<file path="config.mk">
export PLATFORM = asap7
export DESIGN_NAME = fft_sequencer
export DESIGN_NICKNAME = d
export VERILOG_FILES = /design/src/rtl/fft_sequencer.sv
export SDC_FILE = /design/constraint.sdc
export NUM_CORES = 1
export LEC_CHECK = 0
export ABC_CLOCK_PERIOD_IN_PS = 400
export BUFFER_PORTS_ARGS = -buffer_cell BUFx2_ASAP7_75t_R
export CORE_ASPECT_RATIO = 1.1
export CORE_MARGIN = 1.2
export CORE_UTILIZATION = 66
export CORNER = BC
export CTS_CLUSTER_DIAMETER = 8
export DETAILED_ROUTE_END_ITERATION = 6
export GPL_TIMING_DRIVEN = 1
export PLACE_DENSITY = 0.92
export SYNTH_ARGS = -nofsm -noshare
export SYNTH_HDL_FRONTEND = slang
export SYNTH_SLANG_ARGS = --single-unit
</file>
<file path="constraint.sdc">
# times in ps, capacitances in fF
create_clock -name i_clk -period 400 [get_ports i_clk]
set_input_delay 20 -clock i_clk [delete_from_list [all_inputs] [get_ports i_clk]]
set_output_delay 20 -clock i_clk [all_outputs]
set_load 2 [all_outputs]
</file>
<file path="src/rtl/fft_sequencer.sv">
// fft_sequencer
// Control and scheduling for an in-place radix-2 FFT built around an external
// butterfly unit. A real N-point frame is loaded in bit-reversed order, the
// LOG2N x N/2 butterflies are issued over a req/ack handshake with results
// written back in place, and the N complex bins are then streamed out in
// natural order.
//
// Ports
//   i_clk, i_rst_n              clock, asynchronous active-low reset
//   i_in_valid, i_in_data       real input samples (accepted while o_in_ready)
//   i_start                     begin the transform (honoured only in READY)
//   o_bf_req, i_bf_ack          butterfly handshake
//   o_bf_w                      twiddle index k of W_N^k
//   o_bf_re/ima/reb/imb         operands A (slot a) and B (slot b)
//   i_bf_rey/imy/rez/imz        results Y -> slot a, Z -> slot b
//   o_out_valid, i_out_ready    output bin handshake
//   o_out_idx, o_out_re/im      output bin index and value
//   o_busy                      high during ISSUE, NEXT and OUTPUT
//   o_done                      one-cycle pulse after the last bin is accepted
//
// state  | meaning
// LOAD   | collecting N samples into bit-reversed slots
// READY  | frame loaded, waiting for start
// ISSUE  | butterfly request outstanding, waiting for ack
// NEXT   | advance butterfly / stage counters
// OUTPUT | streaming bins in natural order
module fft_sequencer #(
  parameter int N     = 8,
  parameter int LOG2N = 3,
  parameter int DW    = 8
) (
  input  logic               i_clk,
  input  logic               i_rst_n,
  input  logic               i_in_valid,
  input  logic [DW-1:0]      i_in_data,
  output logic               o_in_ready,
  input  logic               i_start,
  output logic               o_bf_req,
  input  logic               i_bf_ack,
  output logic [LOG2N-2:0]   o_bf_w,
  output logic [DW-1:0]      o_bf_rea,
  output logic [DW-1:0]      o_bf_ima,
  output logic [DW-1:0]      o_bf_reb,
  output logic [DW-1:0]      o_bf_imb,
  input  logic [DW-1:0]      i_bf_rey,
  input  logic [DW-1:0]      i_bf_imy,
  input  logic [DW-1:0]      i_bf_rez,
  input  logic [DW-1:0]      i_bf_imz,
  output logic               o_out_valid,
  input  logic               i_out_ready,
  output logic [LOG2N-1:0]   o_out_idx,
  output logic [DW-1:0]      o_out_re,
  output logic [DW-1:0]      o_out_im,
  output logic               o_busy,
  output logic               o_done
);

  localparam int JW = LOG2N - 1;
  localparam int SW = (LOG2N > 2) ? $clog2(LOG2N) : 1;

  typedef enum logic [2:0] {
    S_LOAD   = 3'd0,
    S_READY  = 3'd1,
    S_ISSUE  = 3'd2,
    S_NEXT   = 3'd3,
    S_OUTPUT = 3'd4
  } state_t;

  state_t            r_state;
  logic [LOG2N-1:0]  r_cnt;
  logic [SW-1:0]     r_s;
  logic [JW-1:0]     r_j;
  logic [LOG2N-1:0]  r_idx;
  logic [DW-1:0]     r_re [N];
  logic [DW-1:0]     r_im [N];
  logic              r_in_ready;
  logic              r_bf_req;
  logic              r_out_valid;
  logic              r_busy;
  logic              r_done;

  function automatic logic [LOG2N-1:0] f_bitrev(input logic [LOG2N-1:0] v);
    logic [LOG2N-1:0] r;
    for (int i = 0; i < LOG2N; i++) r[i] = v[LOG2N-1-i];
    return r;
  endfunction

  // Butterfly addressing: half = 2^s, k = j mod half, a = (j - k)*2 + k, b = a + half.
  // Bit s of a is always zero, so b is formed by OR-ing in half.
  logic [LOG2N-1:0] w_j_ext;
  logic [LOG2N-1:0] w_half;
  logic [LOG2N-1:0] w_kmask;
  logic [LOG2N-1:0] w_k;
  logic [LOG2N-1:0] w_a;
  logic [LOG2N-1:0] w_b;
  logic [JW-1:0]    w_k_narrow;
  logic             w_j_last;
  logic             w_s_last;

  assign w_j_ext    = {1'b0, r_j};
  assign w_half     = {{(LOG2N-1){1'b0}}, 1'b1} << r_s;
  assign w_kmask    = w_half - 1'b1;
  assign w_k        = w_j_ext & w_kmask;
  assign w_a        = ((w_j_ext & ~w_kmask) << 1) | w_k;
  assign w_b        = w_a | w_half;
  assign w_k_narrow = w_k[JW-1:0];
  assign w_j_last   = (r_j == JW'(N/2 - 1));
  assign w_s_last   = (r_s == SW'(LOG2N - 1));

  // Operands are live reads; they stay stable through a stall because s, j and
  // the arrays only change on the ack cycle.
  assign o_bf_rea = r_re[w_a];
  assign o_bf_ima = r_im[w_a];
  assign o_bf_reb = r_re[w_b];
  assign o_bf_imb = r_im[w_b];
  assign o_bf_w   = w_k_narrow << (SW'(LOG2N - 1) - r_s);

  assign o_out_idx   = r_idx;
  assign o_out_re    = r_re[r_idx];
  assign o_out_im    = r_im[r_idx];
  assign o_in_ready  = r_in_ready;
  assign o_bf_req    = r_bf_req;
  assign o_out_valid = r_out_valid;
  assign o_busy      = r_busy;
  assign o_done      = r_done;

  always_ff @(posedge i_clk or negedge i_rst_n) begin
    if (!i_rst_n) begin
      r_state     <= S_LOAD;
      r_cnt       <= '0;
      r_s         <= '0;
      r_j         <= '0;
      r_idx       <= '0;
      for (int i = 0; i < N; i++) begin
        r_re[i] <= '0;
        r_im[i] <= '0;
      end
      r_in_ready  <= 1'b1;
      r_bf_req    <= 1'b0;
      r_out_valid <= 1'b0;
      r_busy      <= 1'b0;
      r_done      <= 1'b0;
    end else begin
      r_done <= 1'b0;
      case (r_state)
        S_LOAD: begin
          if (i_in_valid) begin
            r_re[f_bitrev(r_cnt)] <= i_in_data;
            r_im[f_bitrev(r_cnt)] <= '0;
            if (r_cnt == LOG2N'(N - 1)) begin
              r_cnt      <= '0;
              r_in_ready <= 1'b0;
              r_state    <= S_READY;
            end else begin
              r_cnt <= r_cnt + 1'b1;
            end
          end
        end

        S_READY: begin
          if (i_start) begin
            r_s      <= '0;
            r_j      <= '0;
            r_bf_req <= 1'b1;
            r_busy   <= 1'b1;
            r_state  <= S_ISSUE;
          end
        end

        S_ISSUE: begin
          if (i_bf_ack) begin
            r_re[w_a] <= i_bf_rey;
            r_im[w_a] <= i_bf_imy;
            r_re[w_b] <= i_bf_rez;
            r_im[w_b] <= i_bf_imz;
            r_bf_req  <= 1'b0;
            r_state   <= S_NEXT;
          end
        end

        S_NEXT: begin
          if (w_j_last) begin
            r_j <= '0;
            if (w_s_last) begin
              // s is parked at 0 so the twiddle shift never goes out of range.
              r_s         <= '0;
              r_idx       <= '0;
              r_out_valid <= 1'b1;
              r_state     <= S_OUTPUT;
            end else begin
              r_s      <= r_s + 1'b1;
              r_bf_req <= 1'b1;
              r_state  <= S_ISSUE;
            end
          end else begin
            r_j      <= r_j + 1'b1;
            r_bf_req <= 1'b1;
            r_state  <= S_ISSUE;
          end
        end

        S_OUTPUT: begin
          if (i_out_ready) begin
            if (r_idx == LOG2N'(N - 1)) begin
              r_idx       <= '0;
              r_cnt       <= '0;
              r_out_valid <= 1'b0;
              r_busy      <= 1'b0;
              r_in_ready  <= 1'b1;
              r_done      <= 1'b1;
              r_state     <= S_LOAD;
            end else begin
              r_idx <= r_idx + 1'b1;
            end
          end
        end

        default: begin
          r_state     <= S_LOAD;
          r_in_ready  <= 1'b1;
          r_bf_req    <= 1'b0;
          r_out_valid <= 1'b0;
          r_busy      <= 1'b0;
        end
      endcase
    end
  end

endmodule

</file>
-- Word level (Yosys, flattened, before mapping)
Cells that the tools add are included.
- word-level logic and storage cells: 172
- flip-flop bits (word level): 146
- output and inout port bits: 58
- add/sub/neg operators: 6
- reductions and logical operators: 22
- muxes and demuxes: 77
- order comparisons: 7
- equality and inequality tests: 17
- shift operators: 2
- bitwise operators: 15
- operators with widths (kind ; number):
    $bwmux 64 ; 5
    $mux 64 ; 4
    $pmux 64 s2 ; 2
    $bmux 8 s3 ; 6
    $mux 8 ; 15
    $demux 8 s3 ; 3
    $and 64x64->64 ; 1
    $not 64->64 ; 1
    $mux 3 ; 14
    $ge 4x4->1 const B ; 4
    $ne 2x2->1 const B ; 8
    $not 3->4 ; 4
    $reduce_and 4->1 ; 4
    $mux 1 ; 15
    $pmux 3 s5 ; 1
    $lt 4x1->1 const B ; 3
    $pmux 3 s2 ; 2
    $reduce_and 5->1 ; 2
    $eq 3x3->1 const B ; 3
    $pmux 1 s3 ; 3
    $reduce_or 3->1 ; 3
    $mux 2 ; 4
    $pmux 2 s2 ; 2
    $reduce_bool 2->1 ; 4
    other kinds (22) ; 33

-- Logic depth before layout (Yosys ltp)
Gate-level depths: netlist of the first run.
- depth in word-level cells: 14
- depth in mapped cells: 10
- depth with buffers taken out: 6

-- Worst setup path before layout of the first run
Ideal clock, no wire load.
- path type: register to output
- start point: register r_s[0]
- end point: output o_bf_reb[2]
- required time: 380.0 ps
- buffers on the path: 3
- cell stages (with the launch flop): 9
- path slack: 166.3 ps
- data arrival time: 213.7 ps
- path through: DFFASRHQNx1 BUFx3 NOR2x1 BUFx2 AOI22x1 BUFx2 OA22x2 OA211x2 OAI21x1
- longest elaborated chain between the ends: 10
- RTL lines (what ; line ; source):
    from (decl) ; 71 ; logic [SW-1:0] r_s;
    from (signal assigned) ; 191 ; r_s <= r_s + 1'b1;
    $shl 1x2->3 (*) ; 101 ; assign w_half = {{(LOG2N-1){1'b0}}, 1'b1} << r_s;
    $sub 3x1->3 ; 102 ; assign w_kmask = w_half - 1'b1;
    $not 2->2 ; 104 ; assign w_a = ((w_j_ext & ~w_kmask) << 1) | w_k;
    $and 2x2->2 ; 104 ;
    $or 3x3->3 ; 104 ;
    $or 3x3->3 (*) ; 105 ; assign w_b = w_a | w_half;
    $not 3->4 (implied by the code) (*) ; 114 ; assign o_bf_reb = r_re[w_b];
    $bmux 8 s3 (*) ; 114 ;
    $mux 8 (implied by the code) (*) (2 in series) ; 114 ;
    to (decl) ; 43 ; output logic [DW-1:0] o_bf_reb,
Mark *: on every way between the ends. The rest lies on a longest branch, timed or not. The select of a mux whose other input is x is not followed.

-- Worst setup path after layout of the first run
- start point: register r_s[1]
- end point: output o_bf_rea[1]
- longest elaborated chain between the ends: 9
- RTL lines (what ; line ; source):
    $shl 1x2->3 (*) ; 101 ;
    $sub 3x1->3 (*) ; 102 ;
    $not 2->2 ; 104 ;
    $and 2x2->2 ; 104 ;
    $or 3x3->3 (*) ; 104 ;
    $not 3->4 (implied by the code) (*) ; 112 ; assign o_bf_rea = r_re[w_a];
    $bmux 8 s3 (*) ; 112 ;
    $mux 8 (implied by the code) (*) (2 in series) ; 112 ;
    to (decl) ; 41 ; output logic [DW-1:0] o_bf_rea,
Marks and branches as above.

==> results of run 1 <==
==> layout make-up <==
| class | instances | area, um^2 |
|---|---|---|
| Multi-Input combinational cell | 1009 | 106.6 |
| Fill cell | 1161 | 60.77 |
| Sequential cell | 146 | 55.35 |
| Timing Repair Buffer | 222 | 17.12 |
| Tie cell | 146 | 6.386 |
| Inverter | 108 | 4.739 |
| Clock buffer | 21 | 3.922 |
| Tap cell | 124 | 3.616 |
| Clock inverter | 10 | 0.9185 |
==> sequential cells by signal (all words and copies together) (netlist names) <==
register / cells
o_in_ready: 1
o_bf_req: 1
r_im: 64
o_out_valid: 1
o_busy: 1
r_re: 64
r_state: 3
o_done: 1
r_s: 2
o_out_idx: 3
r_j: 2
r_cnt: 3
==> synthesized netlist by cell type, drive strengths merged <==
cell | number | share of area, %
AO22 | 33 | 2.5
OAI22 | 9 | 0.74
OA22 | 22 | 1.8
OR3 | 40 | 2.0
AO21 | 134 | 6.6
AO211 | 1 | 0.13
BUF | 129 | 5.5
DFFASRHQN | 146 | 31
OR2 | 13 | 0.64
AO32 | 100 | 6.6
OR4 | 7 | 0.41
XOR2 | 1 | 0.091
AOI21 | 19 | 1.3
INV | 108 | 2.7
OA21 | 106 | 6.1
AND5 | 1 | 0.066
OA33 | 3 | 0.25
NAND2 | 154 | 7.7
AOI22 | 10 | 0.83
OAI21 | 12 | 0.79
AND2 | 65 | 3.3
OA222 | 23 | 2.3
OA211 | 94 | 6.2
AOI211 | 1 | 0.099
AO221 | 38 | 3.1
TIEHI | 1 | 0.025
NAND3 | 1 | 0.091
NOR2 | 44 | 2.2
AND4 | 12 | 0.69
NOR3 | 2 | 0.18
AO222 | 11 | 1.1
AND3 | 53 | 2.6
==> worst max-delay path, stage by stage, from the launching register on <==
cell,delay (ps)
DFFASRHQNx1,82
NOR2x1,43
AO21x1,74
OA211x2,61
NOR2x1,10
AOI21x1,9
BUFx2,19
==> per-stage QoR <==
stage | utilization [%] | hold slack, ps | area, um^2 | total power, mW
3_3_place_gp | 72.35 | 39.53 | 187.7 | 4.611
2_1_floorplan | - | -5.792 | 182.8 | 4.018
6_report | 76.58 | 1.105 | 198.7 | 5.363
3_5_place_dp | 72.35 | 40.06 | 187.7 | 4.657
5_1_grt | 76.58 | 0.5022 | 198.7 | 5.429
4_1_cts | 76.55 | 0.06974 | 198.6 | 5.218
==> timing repair <==
action                                 4_1_cts  5_1_grt
endpoints found under the hold margin      183        1
resized for setup                            0        0
hold buffers                                83        1
==> power by group <==
group	switching (mW)	internal [mW]	total, mW
clock	0.243	0.288	0.531
sequential	0.357	0.897	1.25
combinational	1.88	1.70	3.58
==> cell usage in the layout (no fill, tap or decap), types with 64 or more instances in the layout <==
master / instances
BUFx2: 188
NAND2x1: 153
DFFASRHQNx1: 146
TIEHIx1: 146
AO21x1: 133
INVx1: 107
OA21x2: 106
AO32x1: 100
OA211x2: 94
AND2x2: 64
==> path summary, 6_finish.rpt <==
kind | start | endpoint | slack [ps] | cells past startpoint
worst max-delay path | r_s[1]$_DFFE_PN0P_ | o_bf_rea[1] | 11 | 6
worst min-delay path | i_in_data[6] | r_re[38]$_DFFE_PN0P_ | 1 | 4
worst max register to register | r_s[1]$_DFFE_PN0P_ | r_im[9]$_DFFE_PN0P_ | 64 | 7
worst min register to register | o_out_valid$_DFFE_PN0P_ | o_out_valid$_DFFE_PN0P_ | 40 | 1
max in group asynchronous | i_rst_n | r_re[62]$_DFFE_PN0P_ | 308 | 5
min in group asynchronous | i_rst_n | o_out_idx[0]$_DFFE_PN0P_ | 3 | 5
==> logic make-up after synthesis <==
| logic type | after synthesis | share of synthesized area, % |
|---|---|---|
| compound gates | 616 | 40.48 |
| simple gates | 392 | 19.81 |
| buf+inv | 237 | 8.229 |
| flops | 146 | 31.36 |
| xor+xnor | 1 | 0.09089 |
| other cells | 1 | 0.02479 |
==> routing by layer <==
metal	vias to the layer above	track usage (%)	part of all wire, %
M1	5629	-	-
M2	8656	41.12	22
M3	2943	36.87	45
M4	634	11.85	25
M5	72	7.846	7.3
M6	8	0	0.58
M7	-	0	0.050
==> results_dict.tcl, run 1 <==
set metrics [dict create \
    num_antenna_cells 0 \
    pre_cts_ws_ps 90.11 \
    htree_levels 4 \
    hold_viol 0 \
    cts_sinks 146 \
    clkTransAtPathRegs_ps 13 \
    setup_viol 0 \
    timing.final.ws_setup_ps 11.11 \
    wire_per_inst_um 3.353 \
    skew_ps 4.824 \
    dr.pass1.iters 5 \
    outcome "finished, final reports clean" \
    worst_pin_slew_ps 248.7 \
    ir_drop_v 0.01137 \
    layout_min_cycle_time_ps 388.9 \
    ys_warn_count 1 \
    hold_class "input pin to flip-flop" \
    slew_violations 0 \
    yosysSeqAreaShare_pct 31.36 \
    crit_path_start_kind "flip-flop" \
    route.m3.wl_mm 2.666 \
    vias 17940 \
    rsz0062_at_grt "false" \
    fin_setup_tns_ps 0 \
    core_area_um2 259.4 \
    via_per_inst 10.05 \
    overflow 0 \
    root_buffer "BUFx4" \
    p_per_area_nw_per_um2 26990 \
    die_area_um2 351.7 \
    initial_core_util_pct 68.02 \
    syn_area_per_cell_um2 0.1267 \
    syn_area_um2 176.5 \
    dr.first_iter.drc_count 960 \
    fp.dieW_um 17.99 \
    remaining_drc_errors 0 \
    syn2layout_area_growth_pct 12.58 \
    placement_rows 62 \
    nets 1696 \
    path_class "flip-flop to primary output" \
    track_usage_pct 19.71 \
    pin_count 104 \
    drt-m2-wl_mm 1.341 \
    p_leak_nw 105.7 \
    routed_wl_mm 5.988 \
    grt_pass1_wl_mm 8.628 \
    place_congestion 0.6771 \
    yosysUniqueCellTypes 40 \
    dieHeight_um 19.55 \
    insertion_delay_ps 66 \
    fin_cells 1786 \
    cp.required_ps 380 \
    drtAntennaViolNets 0 \
    grt_start_max_net_pins 76 \
    dpl.cell_count 1671 \
    dr_wl_m4_mm 1.505 \
    dp_hpwl_mm 3.816 \
    portBuffers 103 \
    grt_pass1_vias 15050 \
    synthCells 1393 \
    cts_max_path_buffers 2 \
    drive_above_1_share_pct 35.98 \
    cts_setup_buffers 0 \
    cp-end-kind "primary output" \
    worstPathMaxFanout 24 \
    max_freq_mhz 2571 \
    arrival_ps 369 \
    drv_cap 0 \
    cts_buffers 17 \
    cts_tree "done" \
    period_share_pct 97.22 \
    slew_headroom_pct 22.27 \
    ys_ff_latch 146 \
]
(Power assumes the default switching activity.)
==> run 2, diff against run 1 <==
--- a/config.mk
+++ b/config.mk
@@ -5,16 +5,17 @@
 export SDC_FILE = /design/constraint.sdc
 export NUM_CORES = 1
 export LEC_CHECK = 0
+export ABC_AREA = 1
 export ABC_CLOCK_PERIOD_IN_PS = 400
 export BUFFER_PORTS_ARGS = -buffer_cell BUFx2_ASAP7_75t_R
 export CORE_ASPECT_RATIO = 1.1
 export CORE_MARGIN = 1.2
-export CORE_UTILIZATION = 66
+export CORE_UTILIZATION = 67
 export CORNER = BC
 export CTS_CLUSTER_DIAMETER = 8
 export DETAILED_ROUTE_END_ITERATION = 6
 export GPL_TIMING_DRIVEN = 1
-export PLACE_DENSITY = 0.92
+export PLACE_DENSITY = 0.93
 export SYNTH_ARGS = -nofsm -noshare
 export SYNTH_HDL_FRONTEND = slang
 export SYNTH_SLANG_ARGS = --single-unit
==> results_dict.tcl, run 2 <==
set metrics [dict create \
    outcome "finished, violations left" \
    violations "negative hold slack, negative setup slack" \
    arrival_ps 393 \
    clkTransAtPathRegs_ps 12 \
    drtAntennaViolNets 0 \
    vias 20160 \
    syn_area_per_cell_um2 0.1171 \
    slew_headroom_pct 12.33 \
    timing.rr.start "r_state[0]$_DFFE_PN0P_" \
    grt_start_max_net_pins 90 \
    htree_levels 4 \
    min_to "o_done$_DFF_PN0_" \
    path_cells "NAND2x1 > BUFx3 > NOR2x1 > NOR2x1 > BUFx4 > OA211x2 > OAI21x1 > NAND2x1 > BUFx2" \
    path_class "flip-flop to primary output" \
    hold_viol 1 \
    async_flop_share_pct 100.0 \
    synth_top_area_cell "DFFASRHQNx1" \
    dr_wl_m4_mm 1.608 \
    cp.required_ps 380 \
    via_per_inst 8.701 \
    p_per_area_nw_per_um2 15910 \
    rr_worst_depth 9 \
    critPathTopFamily "buffers and inverters" \
    hold_slack_ps -1.033 \
    core_area_um2 319.9 \
    fp.dieW_um 19.65 \
    synth_common_cells "302 x NAND2x1, 230 x OAI21x1, 228 x INVx1, 172 x NOR2x1, 156 x AO21x1" \
    track_usage_pct 19.96 \
    worst_pin_slew_ps 280.6 \
    final_common_cell "NAND2x1" \
    setup_viol 10 \
    drv_cap 0 \
    die_area_um2 419.9 \
    placed_cell_area_um2 231.6 \
    yosysMostFrequentCell "NAND2x1" \
    overflow 0 \
    crit_slowest_cell "DFFASRHQNx1" \
    dr.first_iter.drc_count 620 \
    yosys_most_used_dff "DFFASRHQNx1" \
    root_buffer "BUFx4" \
    yosys.area.top_type_share_pct 25.24 \
    layout_min_cycle_time_ps 413.1 \
    insertion_delay_ps 71 \
    cts_sinks 146 \
    pin_count 104 \
    syn2layout_area_growth_pct 11.68 \
    design_area_um2 244.8 \
    route.m3.wl_mm 3.378 \
    ys_ff_latch 146 \
    max_freq_mhz 2421 \
    portBuffers 103 \
    remaining_drc_errors 0 \
    drt-m2-wl_mm 1.677 \
    cts_buffers 17 \
    ir_drop_v 0.006845 \
    skew_ps 11.12 \
    syn_area_um2 219.2 \
    dpl.cell_count 2177 \
    slowest_delay_ps 62 \
    p_leak_nw 136.4 \
    period_share_pct 103.3 \
    dieHeight_um 21.37 \
    fin_setup_tns_ps -87.11 \
    cp-end-kind "primary output" \
    initial_core_util_pct 68.53 \
    cts_setup_buffers 0 \
    drive_above_1_share_pct 21.66 \
    path_buf_inv 3 \
    synthCells 1873 \
    crit_path_start_kind "flip-flop" \
    ys_warn_count 1 \
    largestRegisters "r_im x64, r_re x64" \
    pre_cts_ws_ps 63.09 \
    min-delay-start "i_out_ready" \
    place_congestion 0.6785 \
    slew_violations 0 \
    worstPathMaxFanout 48 \
    final_cell_mix "302 x NAND2x1, 230 x OAI21x1, 227 x INVx1" \
    highest_layer "M7" \
    synth_area_leaders "DFFASRHQNx1 25%, OAI21x1 12%, NAND2x1 12%" \
    wire_per_inst_um 3.060 \
    r2r_end "r_im[17]$_DFFE_PN0P_" \
    timing.final.ws_setup_ps -13.09 \
    routed_wl_mm 7.089 \
    hold_class "input pin to flip-flop" \
    yosysSeqAreaShare_pct 25.24 \
    rrSetupSlack_ps 36 \
    grt_pass1_vias 18010 \
    fin_cells 2317 \
    nets 2213 \
    yosysUniqueCellTypes 39 \
    cts_max_path_buffers 2 \
    dp_hpwl_mm 4.841 \
    placement_rows 69 \
    cts_tree "done" \
    grt_pass1_wl_mm 10.34 \
    hold_path_depth 5 \
    num_antenna_cells 0 \
    dr.pass1.iters 4 \
]
-- run 2: changes by cell type after synthesis, sizes merged, moves of 22 or more --
cell and change:
NAND2 +170, OR3 -31, AND2 -45, INV +124, AO22 -27, AO32 -98, NOR2 +137, AOI21 +108
AOI211 +35, AO21 +22, OA222 -23, OAI21 +218, OA211 -76
-- run 2: final cells by class --
type	instances	area, um^2
multi-input combinational	1365	143.7
fill	1366	75.07
tie	146	6.386
clock buffer	25	4.680
tap	138	4.024
sequential	146	55.35
timing repair buffer	259	19.89
clock inverter	6	0.5249
inverter	232	10.28
-- run 2: cell families after synthesis --
family                 after synthesis  share of synthesized area, %
AND/OR/NAND/NOR                    613                         25.92
AO/OA/AOI/OAI                      751                         39.54
buffers and inverters              361                         9.211
other                                1                       0.01995
flip-flops                         146                         25.24
XOR/XNOR                             1                       0.07315
-- run 2: worst max-delay path by stage --
stage,start,endpoint,slack [ps],cells past startpoint
floorplan,r_state[2]$_DFFE_PN0P_,r_re[56]$_DFFE_PN0P_,130,10
global placement,r_state[0]$_DFFE_PN0P_,r_im[17]$_DFFE_PN0P_,70,9
detailed placement,r_state[0]$_DFFE_PN0P_,r_im[17]$_DFFE_PN0P_,63,9
CTS,r_s[1]$_DFFE_PN0P_,o_bf_reb[1],8,10
global route,r_s[0]$_DFFE_PN0P_,o_bf_rea[5],-9,9
finish,r_s[0]$_DFFE_PN0P_,o_bf_rea[5],-13,9
-- run 2: report_power, final --
| part | switching (mW) | internal [mW] |
|---|---|---|
| Clock | 0.236 | 0.331 |
| Sequential | 0.152 | 0.679 |
| Combinational | 1.54 | 0.957 |
| Total | 1.93 | 1.97 |
-- run 2: stage by stage --
| stage | total power, mW | util [%] | hold WS [ps] |
|---|---|---|---|
| detailed placement | 3.228 | 72.40 | 29.35 |
| finish | 3.895 | 76.53 | -1.033 |
| global placement | 3.192 | 72.40 | 28.88 |
| floorplan | 2.783 | - | -5.792 |
| CTS | 3.822 | 76.42 | 1.345 |
| global route | 3.963 | 76.53 | 0.08774 |
-- run 2: worst register-to-register path: cells and delay by family, from the launching register on --
family,cells,stage delay [ps]
AND/OR/NAND/NOR,6,207
buffers and inverters,3,86
flip-flops,1,60
-- run 2: repair_timing --
item | in CTS | in global routing
endpoints found under the setup margin | 0 | 13
resized for setup | 0 | 2
hold buffers | 105 | 4
endpoints found under the hold margin | 141 | 4
-- run 2: layer usage --
metal / up-vias / global-route usage (%)
M7: - / 0.3221
M5: 27 / 6.633
M2: 10220 / 41.01
M6: 6 / 0.2535
M1: 6749 / -
M4: 429 / 9.605
M3: 2732 / 40.20
